`src/rtl/csd_encoder_seq.sv`:
```
// Sequential binary to canonical-signed-digit encoder.
// Resolves DPC digits per clock; valid/ready on both sides.
module csd_encoder_seq #(
   parameter int WIDTH = 16,
   parameter int DPC   = 1
) (
   input  logic                            clk,
   input  logic                            rst_n,
   input  logic                            in_valid,
   output logic                            in_ready,
   input  logic [WIDTH-1:0]                in_data,
   input  logic                            in_signed,
   output logic                            out_valid,
   input  logic                            out_ready,
   output logic [WIDTH:0]                  out_pos,
   output logic [WIDTH:0]                  out_neg,
   output logic [$clog2(WIDTH+2)-1:0]      nz_count
);

   localparam int CNT_W = $clog2(WIDTH+2);
   localparam int NSTEP = (WIDTH + DPC) / DPC;
   localparam int IW    = $clog2(NSTEP*DPC + 1);
   localparam int SW    = $clog2(NSTEP + 1);

   typedef enum logic [1:0] {IDLE, CONV, DONE} state_t;

   state_t           state, state_n;
   logic [WIDTH-1:0] opnd;
   logic             sgn;
   logic             carry;
   logic [IW-1:0]    idx;
   logic [SW-1:0]    step;
   logic             last;
   logic             accept;
   logic             ready_n, valid_n;

   logic             c;
   logic             xi, xn;
   int               p;
   logic [WIDTH:0]   pos_n, neg_n;
   logic [CNT_W-1:0] add;

   // Extended operand bit: beyond the MSB it is the sign bit or zero.
   function automatic logic ext(input logic [WIDTH-1:0] v,
                                input logic sg, input int i);
      if (i < WIDTH) return v[i];
      return sg & v[WIDTH-1];
   endfunction

   assign last   = (step == SW'(NSTEP-1));
   assign accept = in_valid & in_ready;

   // State register.
   always_ff @(posedge clk or negedge rst_n) begin
      if (!rst_n) state <= IDLE;
      else        state <= state_n;
   end

   // Next-state logic.
   always_comb begin
      state_n = state;
      unique case (state)
         IDLE:    if (accept)    state_n = CONV;
         CONV:    if (last)      state_n = DONE;
         DONE:    if (out_ready) state_n = IDLE;
         default:                state_n = IDLE;
      endcase
   end

   // Handshake outputs are registered copies of the next state.
   always_comb begin
      ready_n = (state_n == IDLE);
      valid_n = (state_n == DONE);
   end

   // Handshake output registers; ready stays low through reset.
   always_ff @(posedge clk or negedge rst_n) begin
      if (!rst_n) begin
         in_ready  <= 1'b0;
         out_valid <= 1'b0;
      end else begin
         in_ready  <= ready_n;
         out_valid <= valid_n;
      end
   end

   // One step of DPC digits with the carry chained inside the clock.
   always_comb begin
      c     = carry;
      pos_n = out_pos;
      neg_n = out_neg;
      add   = '0;
      p     = 0;
      xi    = 1'b0;
      xn    = 1'b0;
      for (int k = 0; k < DPC; k++) begin
         p = int'(idx) + k;
         if (p <= WIDTH) begin
            xi = ext(opnd, sgn, p);
            xn = ext(opnd, sgn, p + 1);
            if (xi ^ c) begin
               if (xn) begin
                  neg_n[p] = 1'b1;
                  c        = 1'b1;
               end else begin
                  pos_n[p] = 1'b1;
                  c        = 1'b0;
               end
               add = add + CNT_W'(1);
            end else begin
               c = xi & c;
            end
         end
      end
   end

   // Operand capture and result accumulation.
   always_ff @(posedge clk or negedge rst_n) begin
      if (!rst_n) begin
         opnd     <= '0;
         sgn      <= 1'b0;
         carry    <= 1'b0;
         idx      <= '0;
         step     <= '0;
         out_pos  <= '0;
         out_neg  <= '0;
         nz_count <= '0;
      end else begin
         unique case (state)
            IDLE: begin
               if (accept) begin
                  opnd     <= in_data;
                  sgn      <= in_signed;
                  carry    <= 1'b0;
                  idx      <= '0;
                  step     <= '0;
                  out_pos  <= '0;
                  out_neg  <= '0;
                  nz_count <= '0;
               end
            end
            CONV: begin
               carry    <= c;
               idx      <= idx + IW'(DPC);
               step     <= step + SW'(1);
               out_pos  <= pos_n;
               out_neg  <= neg_n;
               nz_count <= nz_count + add;
            end
            default: ;
         endcase
      end
   end

endmodule

```
`config.mk`:
```
export PLATFORM = asap7
export DESIGN_NAME = csd_encoder_seq
export DESIGN_NICKNAME = d
export VERILOG_FILES = /design/src/rtl/csd_encoder_seq.sv
export SDC_FILE = /design/constraint.sdc
export NUM_CORES = 1
export LEC_CHECK = 0
export BUFFER_PORTS_ARGS = -buffer_cell BUFx2_ASAP7_75t_R
export CAP_MARGIN = 20
export CORE_ASPECT_RATIO = 1.5
export CORE_MARGIN = 1.2
export CORE_UTILIZATION = 55
export CORNER = WC
export DETAILED_ROUTE_END_ITERATION = 10
export GPL_TIMING_DRIVEN = 0
export PLACE_DENSITY_LB_ADDON = 0.25
export SLEW_MARGIN = 20
export SYNTH_ARGS = -nofsm -noshare
export SYNTH_HDL_FRONTEND = slang
export SYNTH_SLANG_ARGS = --single-unit
```
`constraint.sdc`:
```
# times in ps, capacitances in fF
create_clock -name clk -period 670 [get_ports clk]
set_clock_uncertainty 20 [all_clocks]
set_input_delay 67 -clock clk [delete_from_list [all_inputs] [get_ports clk]]
set_output_delay 67 -clock clk [all_outputs]
set_load 5 [all_outputs]
```
==> results of run 1 <==
==> worst max-delay path by stage <==
stage / depth (start not counted) / startpoint / end / slack [ps]
2_1_floorplan: 10 / idx[1]$_DFFE_PN0P_ / out_pos[10]$_DFFE_PN0P_ / 77
3_3_place_gp: 10 / idx[0]$_DFFE_PN0P_ / out_pos[1]$_DFFE_PN0P_ / 37
3_5_place_dp: 10 / idx[0]$_DFFE_PN0P_ / out_pos[13]$_DFFE_PN0P_ / 35
4_1_cts: 10 / idx[0]$_DFFE_PN0P_ / out_pos[13]$_DFFE_PN0P_ / 25
5_1_grt: 10 / idx[0]$_DFFE_PN0P_ / out_pos[2]$_DFFE_PN0P_ / 3
6_report: 10 / idx[0]$_DFFE_PN0P_ / out_pos[13]$_DFFE_PN0P_ / 23
==> flip-flops by register name, summed over array words and instances, names as in the netlist, 5 cells and up <==
signal,cells
step,5
out_neg,17
out_pos,17
idx,5
opnd,16
nz_count,5
==> area by class of cell <==
class | instances | share of cell area
buffer | 51 | 0.0629
clock buffer | 10 | 0.0143
clock inverter | 6 | 0.0110
inverter | 62 | 0.0395
multi-input combinational | 209 | 0.319
sequential | 70 | 0.384
tap | 90 | 0.0380
tie | 70 | 0.0443
timing repair buffer | 75 | 0.0867
==> report_power, final <==
part	internal [mW]	leakage, nW	switching, mW	total, mW
sequential	0.135	146	0.0229	0.158
clock	0.0241	24.8	0.0373	0.0614
combinational	0.157	544	0.182	0.340
==> through the flow <==
step	worst slack (ps)	cell area, um^2	power [mW]
CTS	24.7	68.9	0.558
finish	23.2	69.1	0.559
global placement	37.4	65.8	0.492
detailed placement	34.6	66.5	0.498
global route	2.67	69.1	0.579
floorplan	76.7	58.7	0.439
==> per-layer routing <==
layer | share of wire | track usage | vias to the layer above
M2 | 0.33 | 0.192 | 2250
M7 | 0 | 0 | -
M1 | - | - | 1568
M3 | 0.52 | 0.192 | 306
M4 | 0.10 | 0.0281 | 51
M5 | 0.048 | 0.0380 | 0
M6 | 0 | 0 | 0
==> logic make-up after synthesis <==
kind of cell / synth area share
AOI/OAI and AO/OA: 0.231
buffers and inverters: 0.127
and+or+nand+nor: 0.154
DFF: 0.476
xor gates and xnor gates: 0.00890
adders and majority gates: 0.00236
other: 0.000785
==> cell usage in the layout (no fill, tap or decap), types with 2 or more instances in the layout <==
cell type,instances
BUFx2,105
DFFASRHQNx1,70
TIEHIx1,70
INVx1,61
AO21x1,31
AO32x1,30
AND2x2,17
NAND2x1,16
AND3x1,16
OA21x2,15
BUFx3,15
OA211x2,15
NOR2x1,11
OR3x1,10
BUFx4,10
OAI21x1,8
AND4x1,6
AO22x1,6
OR4x1,4
OR2x2,4
BUFx6f,3
AND5x1,2
XNOR2x2,2
OA31x2,2
AO221x1,2
AND3x4,2
AOI22x1,2
INVx3,2
INVx5,2
BUFx16f,2
==> tightest hold or removal path, stage by stage <==
cell	delay, ps
BUFx2	19
BUFx4	38
BUFx16f	36
==> run summary, run 1 <==
The synthesized design contains 70 register bits. The antenna cell count came out at 0. In the global route stage, overall resource usage came out at 0.0922. Summing every instance area after synthesis gives 55.7 um^2. Setup violations remaining at the end of the flow were counted as 0. The fraction of synthesis flops using an asynchronous set or reset pin came out at 1.00. The average detailed-routed wire length per instance came out at 1.76 um. The count of buffers added on input and output ports is 61. The remaining routing DRC violations is 0. The worst hold slack came out at 4.36 ps. The part of the cycle the worst path needs is 0.965. The weighted congestion reported at the end of routability-driven placement is 0.562. The routed design uses 118 um of M4 wire.

The final global-route overflow total is 0. The final-layout fill cell count came out at 552. The number of top-level pins is 62. The highest cell delay on the worst timing path came out at 109 ps. The M3 layer wire length in the routed design came out at 586 um.

The first global-routing pass estimated 1850 um of wire. Once detail routing completed, the nets flagged for antenna violations numbered 0. The setup slack of the worst register-to-register path is 23 ps. The synthesized instance count came out at 393.

The post-CTS resize count came out at 0. The largest fanout of any net on the critical path came out at 10. Adding up every negative setup slack in the final design gives 0 ps.

Of all cell types, the one taking the most synthesized area is DFFASRHQNx1. Including well taps, the total number of placed cells is 615. The mean instance size in the synthesized netlist came out at 0.142 um^2.

The number of H-tree levels is 3. The via count of the first global-routing pass is 3,906. The total clock sinks came out at 70. By count the netlist is led by DFFASRHQNx1 (70), INVx1 (61), BUFx2 (32). For the worst flop-to-flop path, the logic depth is 10. Synthesis instantiated 36 different standard cells from the library. Excluding fillers, the count of instances in the completed layout stands at 643. The half-perimeter wire length after placement came out at 859 um. The number of setup buffers added after CTS came out at 0. Ranked by total cell area, the synthesized netlist is headed by DFFASRHQNx1 (48%), AO32x1 (6.3%), AO21x1 (4.9%).

The later-pin clock latency in the skew report is 94 ps. Among the stages of the critical path, the cell type that occurs most often is OA211x2. The count of buffer and inverter cells on the critical path came out at 3.

The floorplan has 45 rows. The reg-to-reg critical path startpoint is idx[0]$_DFFE_PN0P_. Measured along the y axis, the die boundary spans 14.7 um. The cell with the most instances after synthesis is DFFASRHQNx1. The final number of max-transition violations is 0. The minimum period implied by the final worst setup slack is 647 ps. The slowest stage of the critical path is the DFFASRHQNx1 cell.

The total via count in the routed design came out at 4,175. The area of the multi-input gates is 22.1 um^2. The category of cells accounting for the largest share of critical-path delay is compound AO/OA/AOI/OAI gates.

The initial utilization of the core area, before any placement, comes to 0.562. The maximum clock insertion buffer count is 2. The M2 wire length came out at 371 um. For this run, the number of Yosys warnings is 1. In this run the clock root is driven by a BUFx4. The die is 10.6 um wide.

Among all flip-flop cells after synthesis, the most frequent one is DFFASRHQNx1. The first TritonRoute pass finished after 4 iterations. The slew at the pin with the worst max-slew slack is 141 ps. The number of buffers inserted during clock tree synthesis is 9. The layout cell share with drive strength beyond 1 is 0.371.

The net count of the finished layout is 569. The worst-case vdd ir drop is 2.07 mV. The count of final hold-check violations was 0. Entering global routing, the biggest net connects 34 pins. The clock transition at the register clock pins on the worst setup and hold paths after CTS is 40 ps.

The flow ran to the end, and the final reports show no timing, DRC or antenna violations. For this design the ratio of total power to cell area is 8090 nW/um^2. The final cell utilization of the core came out at 0.697. The worst setup path is launched from a flop.

The critical path goes through INVx1, OA211x2, OA211x2, OR3x1, NOR2x2, XOR2x1, AND3x4, BUFx6f, AO32x1, BUFx3. The tightest min-delay check is of the in2async type. After detailed routing, the total wire length is 1130 um.

Registers take 26.5 um^2. The die outline area came out at 156 um^2. Across the run, the number of max-cap violations was 0. The layout overhead on the synthesized area is 24.0%. Dividing the detail-routed via count by the number of cells gives 6.49. The required time at the endpoint of the critical path is 714 ps.

STA classifies the critical path endpoint as a flop. The number of hold buffers added after cts came out at 9. The sequential-to-total area share from yosys stat came out at 0.476. Based on the critical path, the design can be clocked at up to 1550 MHz. The core box area is 99.1 um^2.

The critical path is of the reg2reg type. Data arrives at the worst endpoint at 691 ps. The worst register-to-register path ends at out_pos[13]$_DFFE_PN0P_. TritonCTS built the clock tree. The area fraction of the dominant cell type after synthesis came out at 0.476. Setup repair after global routing left no endpoint under its margin.

The number of design-rule violations left by the first detailed-router iteration came out at 151. The static leakage came out at 714 nW. The worst slew slack as a fraction of its limit came out at 0.560.
Power figures use the tool's default switching activity.
==> run 2: changes to the inputs <==
CORE_UTILIZATION = 50   (was 55)
TNS_END_PERCENT = 1   (was not set)
==> run 2 against run 1 <==
Routed wire length up 4.0%. Cell count unchanged. Worst setup slack worse by 2.6 ps. Worst hold slack better by 2.8 ps. Global-route usage down 0.48 points. Count of clock-buffer cells in the layout up 2. Core utilization down 6.3 points. Die area up 8.0%. Non-clock buffer count down 3. Power down 0.21%. Flip-flop and latch count unchanged. Critical endpoint is now out_pos[1]$_DFFE_PN0P_.
==> run summary, run 2 (synthesized netlist as in run 1, its figures left out) <==
The later-pin clock latency in the skew report came out at 91 ps (was 94 ps). The number of iterations in the first detailed-routing pass is 4 (unchanged). The detailed-route wire length came out at 1180 um (was 1130 um). The cell at the slowest stage of the critical path is DFFASRHQNx1 (unchanged).

Result of the run: complete, no violations (unchanged). The count of non-filler cells in the finished layout came to 643 (unchanged). The worst-case vdd ir drop came out at 2.19 mV (was 2.07 mV). The setup slack of the worst register-to-register path came out at 21 ps (was 23 ps). The most common cell after layout, fill and taps aside is BUFx2 (unchanged). The maximum number of pins on one net before global-route repair was 32 (was 34). The count of buffers from port buffering was 61 (unchanged). The required time at the endpoint of the critical path came out at 710 ps (was 714 ps). The final-layout fill cell count is 582 (was 552).

The worst slew slack as a fraction of its limit is 0.566 (was 0.560). The weighted congestion reported at the end of routability-driven placement is 0.563 (was 0.562). The first element of the critical path is idx[0]$_DFFE_PN0P_ (unchanged). The number of standard-cell rows in the floorplan came to 47 (was 45). The maximum clock insertion buffer count came out at 2 (unchanged).

The remaining number of nets flagged by the antenna check after routing came to 0 (unchanged). The M2 wire length came out at 376 um (was 371 um). The number of cells after detailed placement is 619 (was 615). The minimum period implied by the final worst setup slack is 649 ps (was 647 ps).

The minimum setup slack in the final design is 20.6 ps (was 23.2 ps). Leading cell types in the layout, fill and taps excluded: BUFx2 (103), DFFASRHQNx1 (70), TIEHIx1 (70) (was BUFx2 (105), DFFASRHQNx1 (70), TIEHIx1 (70)). The layout overhead on the synthesized area is 23.4% (was 24.0%).

The cell chosen for the clock root is BUFx4 (unchanged). The power consumption is 558 uW (was 559 uW). The number of nets at the end of the flow is 566 (was 569). Setup repair after global routing missed its margin: false (unchanged). The kind of start point of the critical path was a flop (unchanged). The total via count in the routed design is 4,218 (was 4,175). The average detailed-routed wire length per instance is 1.83 um (was 1.76 um). The most used cell along the critical path is OA211x2 (unchanged).

The wire length on M4 is 123 um (was 118 um). The switching power came out at 239 uW (was 243 uW). The slew at the pin with the worst max-slew slack is 139 ps (was 141 ps). The die outline area is 169 um^2 (was 156 um^2). The count of final hold-check violations came out at 0 (unchanged). The antenna cell count is 0 (unchanged).

The number of buffers inserted during clock tree synthesis came out at 9 (unchanged). The category of cells accounting for the largest share of critical-path delay is compound AO/OA/AOI/OAI gates (unchanged). The reg-to-reg critical path endpoint is out_pos[1]$_DFFE_PN0P_ (was out_pos[13]$_DFFE_PN0P_). The count of buffer and inverter cells on the critical path is 3 (unchanged).

Regs by FF count: out_neg x17, out_pos x17, opnd x16 (unchanged). The number of top-level pins came out at 62 (unchanged). The highest cell delay on the worst timing path is 109 ps (about the same). The total clock sinks is 70 (unchanged). The largest fanout of any net on the critical path came out at 10 (unchanged). The total setup violations reported at the end of the flow was 0 (unchanged). The static leakage came out at 711 nW (was 714 nW).

Critical-path cell list: INVx1, OA211x2, OA211x2, OR3x1, NOR2x2, XOR2x1, AND3x4, BUFx6f, AO32x1, BUFx3 (unchanged). The path category of the worst min-delay check is in2reg (was in2async). The worst setup slack after placement is 36.3 ps (was 34.6 ps). The sequential power share is 0.284 (was 0.282). The final cell utilization of the core is 0.635 (was 0.697).

The initial cell density of the core is 0.515 (was 0.562). The layout cell share with drive strength beyond 1 is 0.366 (was 0.371). The core box area was 108 um^2 (was 99.1 um^2). The proportion of power drawn by combinational gates is 0.609 (was 0.608). The M3 layer wire length in the routed design came out at 638 um (was 586 um). The number of design-rule violations left by the first detailed-router iteration came to 120 (was 151). The horizontal extent of the die came out at 11.0 um (was 10.6 um).

The data arrival time of the critical path came out at 690 ps (was 691 ps). The number of H-tree levels came out at 3 (unchanged). The clock transition at the register clock pins on the worst setup and hold paths after CTS is 33 ps (was 40 ps). The endpoint of the worst hold path is opnd[10]$_DFFE_PN0P_. The capturing element type of the critical path is a flop (unchanged).

The count of max-cap constraint violations came out at 0 (unchanged). The switching share of power came out at 0.428 (was 0.434). The worst reg-to-reg path cell count is 10 (unchanged). The die outline height is 15.3 um (was 14.7 um). The internal power of the cells is 318 uW (was 316 uW). The critical path class was reg2reg (unchanged). The final number of max-transition violations came to 0 (unchanged). The reg-to-reg critical path startpoint is idx[0]$_DFFE_PN0P_ (unchanged). The number of setup buffers added after CTS came out at 0 (unchanged). The average vias per placed instance came out at 6.56 (was 6.49). The final total negative setup slack came out at 0 ps (unchanged).

The remaining routing DRC violations is 0 (unchanged). The final global-route overflow total came out at 0 (unchanged). The power per standard cell area came out at 8110 nW/um^2 (was 8090 nW/um^2).

The share of power burned in the clock network is 0.107 (was 0.110). The cell count of the worst hold path came out at 3. The CTS tree is done (unchanged). The aggregate global-route resource usage was 0.0874 (was 0.0922). The maximum clock frequency came out at 1540 MHz (was 1550 MHz). The part of the cycle the worst path needs came to 0.969 (was 0.965). The origin of the worst min-delay path is in_data[10]. The global-route wire length before repair is 1900 um (was 1850 um). The via count of the first global-routing pass is 4,023 (was 3,906). The half-perimeter wire length after placement is 888 um (was 859 um).
run 2: cell count changes in the layout (fill, tap and decap cells not counted), sizes merged:
cell     change
CKINVDC      -1
BUF          -1
INV          -2
run 2: cell type report:
cell class,count,area [um^2],area share
plain buffers,51,4.34,0.0632
clock buffers,12,1.24,0.0180
clock inverters,3,0.248,0.00361
inverters,62,2.73,0.0397
multi-input cells,209,22.1,0.321
flip-flops and latches,70,26.5,0.386
well taps,94,2.74,0.0399
tie cells,70,3.06,0.0445
repair buffers,72,5.77,0.0840
run 2: through the flow:
stage | hold slack (ps) | instance area [um^2]
after CTS | 4.64 | 68.7
after floorplan | 18.8 | 58.7
after detailed placement | 57.2 | 66.6
final | 7.15 | 68.7
after global routing | 0.173 | 68.7
after global placement | 66.4 | 65.9
run 2: power groups by stage:
stage               sequential (mW)  clock, mW  combinational, mW
floorplan                     0.157          0              0.282
global placement              0.160          0              0.333
detailed placement            0.161          0              0.338
CTS                           0.158     0.0605              0.339
global route                  0.160     0.0637              0.355
finish                        0.158     0.0598              0.340
run 2: worst max-delay path by stage:
stage / to / slack (ps) / cells past startpoint
floorplan: out_pos[10]$_DFFE_PN0P_ / 77 / 10
global placement: out_pos[13]$_DFFE_PN0P_ / 34 / 10
detailed placement: out_pos[14]$_DFFE_PN0P_ / 36 / 10
CTS: out_pos[14]$_DFFE_PN0P_ / 28 / 10
global route: out_pos[2]$_DFFE_PN0P_ / 8 / 10
finish: out_pos[1]$_DFFE_PN0P_ / 21 / 10
run 2: worst register-to-register path, stage by stage, from the launching register on:
cell and delay, ps:
DFFASRHQNx1 109, INVx1 55, OA211x2 74, OA211x2 48
OR3x1 55, NOR2x2 27, XOR2x1 65, AND3x4 64
BUFx6f 37, AO32x1 39, BUFx3 26
run 2: timing repair:
action / 4_1_cts / 5_1_grt
hold endpoints to repair: 15 / 0
hold buffers: 9 / 0
resized for setup: 0 / 0
run 2: per-layer routing:
layer	part of all wire	track usage	vias to the layer above
M1	-	-	1561
M2	0.32	0.172	2326
M3	0.54	0.196	285
M4	0.10	0.0281	46
M5	0.031	0.0269	0
M6	0	0	0
M7	0	0	-
==> run 3: changes to the inputs <==
clock period = 535 ps   (was 670 ps; I/O delays follow)
==> run 3 against run 2 <==
The flow now finishes with violations (negative setup slack). Cell area is 1.9% higher. First-iteration DRC count is 4.2% higher. Register-to-register slack worse by 85 ps. Global-route usage is 0.45 points higher. Count of clock-buffer cells in the layout is 1 higher. Fmax is 8.4% higher. Worst hold slack better by 7.9 ps. Worst setup slack worse by 85 ps. Critical path depth is 2 higher. Cell count is 0.78% higher. Non-clock buffer count is 5 higher. Critical path type unchanged. Highest routed layer unchanged.
==> run summary, run 3 (synthesized netlist as in run 1, its figures left out) <==
The number of nets at the end of the flow was 571 (was 566). The core box area is 108 um^2 (unchanged). The internal power of the cells came out at 434 uW (was 318 uW). The count of final hold-check violations came to 0 (unchanged). The number of buffers inserted during clock tree synthesis came to 9 (unchanged). The switching power is 310 uW (was 239 uW).

The switching share of power is 0.416 (was 0.428). The power per standard cell area came to 10,600 nW/um^2 (was 8110 nW/um^2). The minimum setup slack in the final design is -64.0 ps (was 20.6 ps). The final number of max-transition violations came out at 0 (unchanged). The number of top-level pins is 62 (unchanged). The die outline height came out at 15.3 um (unchanged). The capturing element type of the critical path is a flop (unchanged). The number of design-rule violations left by the first detailed-router iteration is 125 (was 120). The layout overhead on the synthesized area came to 25.7% (was 23.4%).

The remaining number of nets flagged by the antenna check after routing came to 0 (unchanged). The cell chosen for the clock root is BUFx4 (unchanged). The worst hold slack came out at 15.0 ps (was 7.15 ps). The slew at the pin with the worst max-slew slack came to 138 ps (was 139 ps).

The proportion of power drawn by combinational gates is 0.625 (was 0.609). The sequential power share is 0.266 (was 0.284). The flip-flop and latch area came out at 26.5 um^2 (unchanged). The most common cell after layout, fill and taps aside is BUFx2 (unchanged). The part of the cycle the worst path needs came out at 1.12 (was 0.969).

The via count of the first global-routing pass is 4,116 (was 4,023). The final standard cell area without fillers is 70.0 um^2 (was 68.7 um^2). Leading cell types in the layout, fill and taps excluded: BUFx2 (110), DFFASRHQNx1 (70), TIEHIx1 (70) (was BUFx2 (103), DFFASRHQNx1 (70), TIEHIx1 (70)).

The data arrival time of the critical path is 642 ps (was 690 ps). The die outline area came to 169 um^2 (unchanged). Result of the run: complete, but fails checks (was complete, no violations). The number of iterations in the first detailed-routing pass came out at 4 (unchanged).

The worst slew slack as a fraction of its limit came out at 0.568 (was 0.566). The largest fanout of any net on the critical path is 4 (was 10). The average detailed-routed wire length per instance is 1.89 um (was 1.83 um). The area of the multi-input gates is 22.2 um^2 (was 22.1 um^2). The count of max-cap constraint violations came out at 0 (unchanged). The total via count in the routed design is 4,318 (was 4,218). The path category of the worst min-delay check is in2async (was in2reg). The weighted congestion reported at the end of routability-driven placement is 0.560 (was 0.563). The total clock sinks came out at 70 (unchanged). The kind of start point of the critical path was a flop (unchanged).

The share of power burned in the clock network is 0.109 (was 0.107). The count of buffers from port buffering is 61 (unchanged). The total setup violations reported at the end of the flow was 39 (was 0).

The static leakage came out at 721 nW (was 711 nW). The maximum clock frequency is 1670 MHz (was 1540 MHz). The final-layout fill cell count came out at 588 (was 582).

The cell area after placement came to 66.5 um^2 (was 66.6 um^2). The average vias per placed instance is 6.66 (was 6.56). The required time at the endpoint of the critical path came out at 578 ps (was 710 ps).

Regs by FF count: out_neg x17, out_pos x17, opnd x16 (unchanged). The remaining routing DRC violations came to 0 (unchanged). Setup repair after global routing missed its margin: true (was false).

The number of standard-cell rows in the floorplan came out at 47 (unchanged). The CTS tree is done (unchanged). The number of H-tree levels is 3 (unchanged). The worst setup slack after placement came out at -98.0 ps (was 36.3 ps).

The later-pin clock latency in the skew report is 90 ps (was 91 ps). The minimum period implied by the final worst setup slack is 599 ps (was 649 ps). The worst-case vdd ir drop was 2.82 mV (was 2.19 mV). The maximum number of pins on one net before global-route repair is 32 (unchanged). The antenna cell count came to 0 (unchanged). The half-perimeter wire length after placement came out at 897 um (was 888 um). The maximum clock insertion buffer count came to 2 (unchanged). The final reports fail on negative setup slack.

The critical path class is reg2reg (unchanged). The power consumption came out at 745 uW (was 558 uW). The detailed-route wire length came out at 1230 um (was 1180 um). The clock transition at the register clock pins on the worst setup and hold paths after CTS came out at 34 ps (was 33 ps). The layout cell share with drive strength beyond 1 is 0.384 (was 0.366). The setup slack of the worst register-to-register path came out at -64 ps (was 21 ps). The horizontal extent of the die is 11.0 um (unchanged). The initial cell density of the core came out at 0.515 (unchanged). The aggregate global-route resource usage is 0.0919 (was 0.0874). The global-route wire length before repair is 2000 um (was 1900 um). The final global-route overflow total came out at 0 (unchanged).
## run 3: path summary, 6_finish.rpt
path / end / startpoint / cells after the start
hold reg to reg: nz_count[3]$_DFFE_PN0P_ / nz_count[3]$_DFFE_PN0P_ / 1
setup / recovery: out_neg[16]$_DFFE_PN0P_ / idx[1]$_DFFE_PN0P_ / 12
setup reg to reg: out_neg[16]$_DFFE_PN0P_ / idx[1]$_DFFE_PN0P_ / 12
min in group clk: opnd[3]$_DFFE_PN0P_ / in_data[3] / 4
hold / removal: step[4]$_DFFE_PN0P_ / rst_n / 4
max in group asynchronous: out_pos[14]$_DFFE_PN0P_ / rst_n / 4
## run 3: cell type report
cell class,instances,share of cell area
inverters,62,0.0392
plain buffers,22,0.0285
tie cells,70,0.0437
well taps,94,0.0392
clock inverters,2,0.00250
multi-input cells,209,0.318
clock buffers,13,0.0210
repair buffers,106,0.129
flip-flops and latches,70,0.379
## run 3: stage by stage
stage | TNS (ps) | std cells | utilization
2_1_floorplan | -1472 | 462 | -
3_3_place_gp | -2917 | 617 | 0.609
3_5_place_dp | -2779 | 619 | 0.614
4_1_cts | -1925 | 648 | 0.646
5_1_grt | -2482 | 648 | 0.647
6_report | -1995 | 648 | 0.647
## run 3: metal layers
| layer | GRT usage | vias to the layer above | wire (um) |
|---|---|---|---|
| M7 | 0 | - | 0 |
| M6 | 0 | 0 | 0 |
| M5 | 0.0296 | 0 | 40 |
| M4 | 0.0215 | 47 | 103 |
| M3 | 0.212 | 288 | 685 |
| M2 | 0.180 | 2412 | 397 |
| M1 | - | 1571 | - |
## run 3: timing repair
action	CTS	global route
pin swaps	15	9
hold buffers	27	0
endpoints found under the setup margin	40	40
setup buffers	14	0
gates resized for setup	22	3
gates cloned	2	0
hold endpoints to repair	34	0
## run 3: power groups by stage
| stage | Clock [mW] | Sequential, mW | Combinational [mW] |
|---|---|---|---|
| global route | 0.0854 | 0.201 | 0.484 |
| finish | 0.0810 | 0.198 | 0.466 |
| detailed placement | 0 | 0.201 | 0.424 |
| floorplan | 0 | 0.197 | 0.353 |
| global placement | 0 | 0.200 | 0.417 |
| CTS | 0.0821 | 0.198 | 0.464 |
## run 3: critical path, cell delays in order (launching register included)
cell and delay [ps]:
DFFASRHQNx1 100, BUFx12 47, BUFx12f 26, NAND2x2 12, OA211x2 53, OA211x2 49, OR3x1 52, NOR2x2 25
XOR2x1 47, AND3x4 57, BUFx6f 30, BUFx6f 22, AO22x2 28
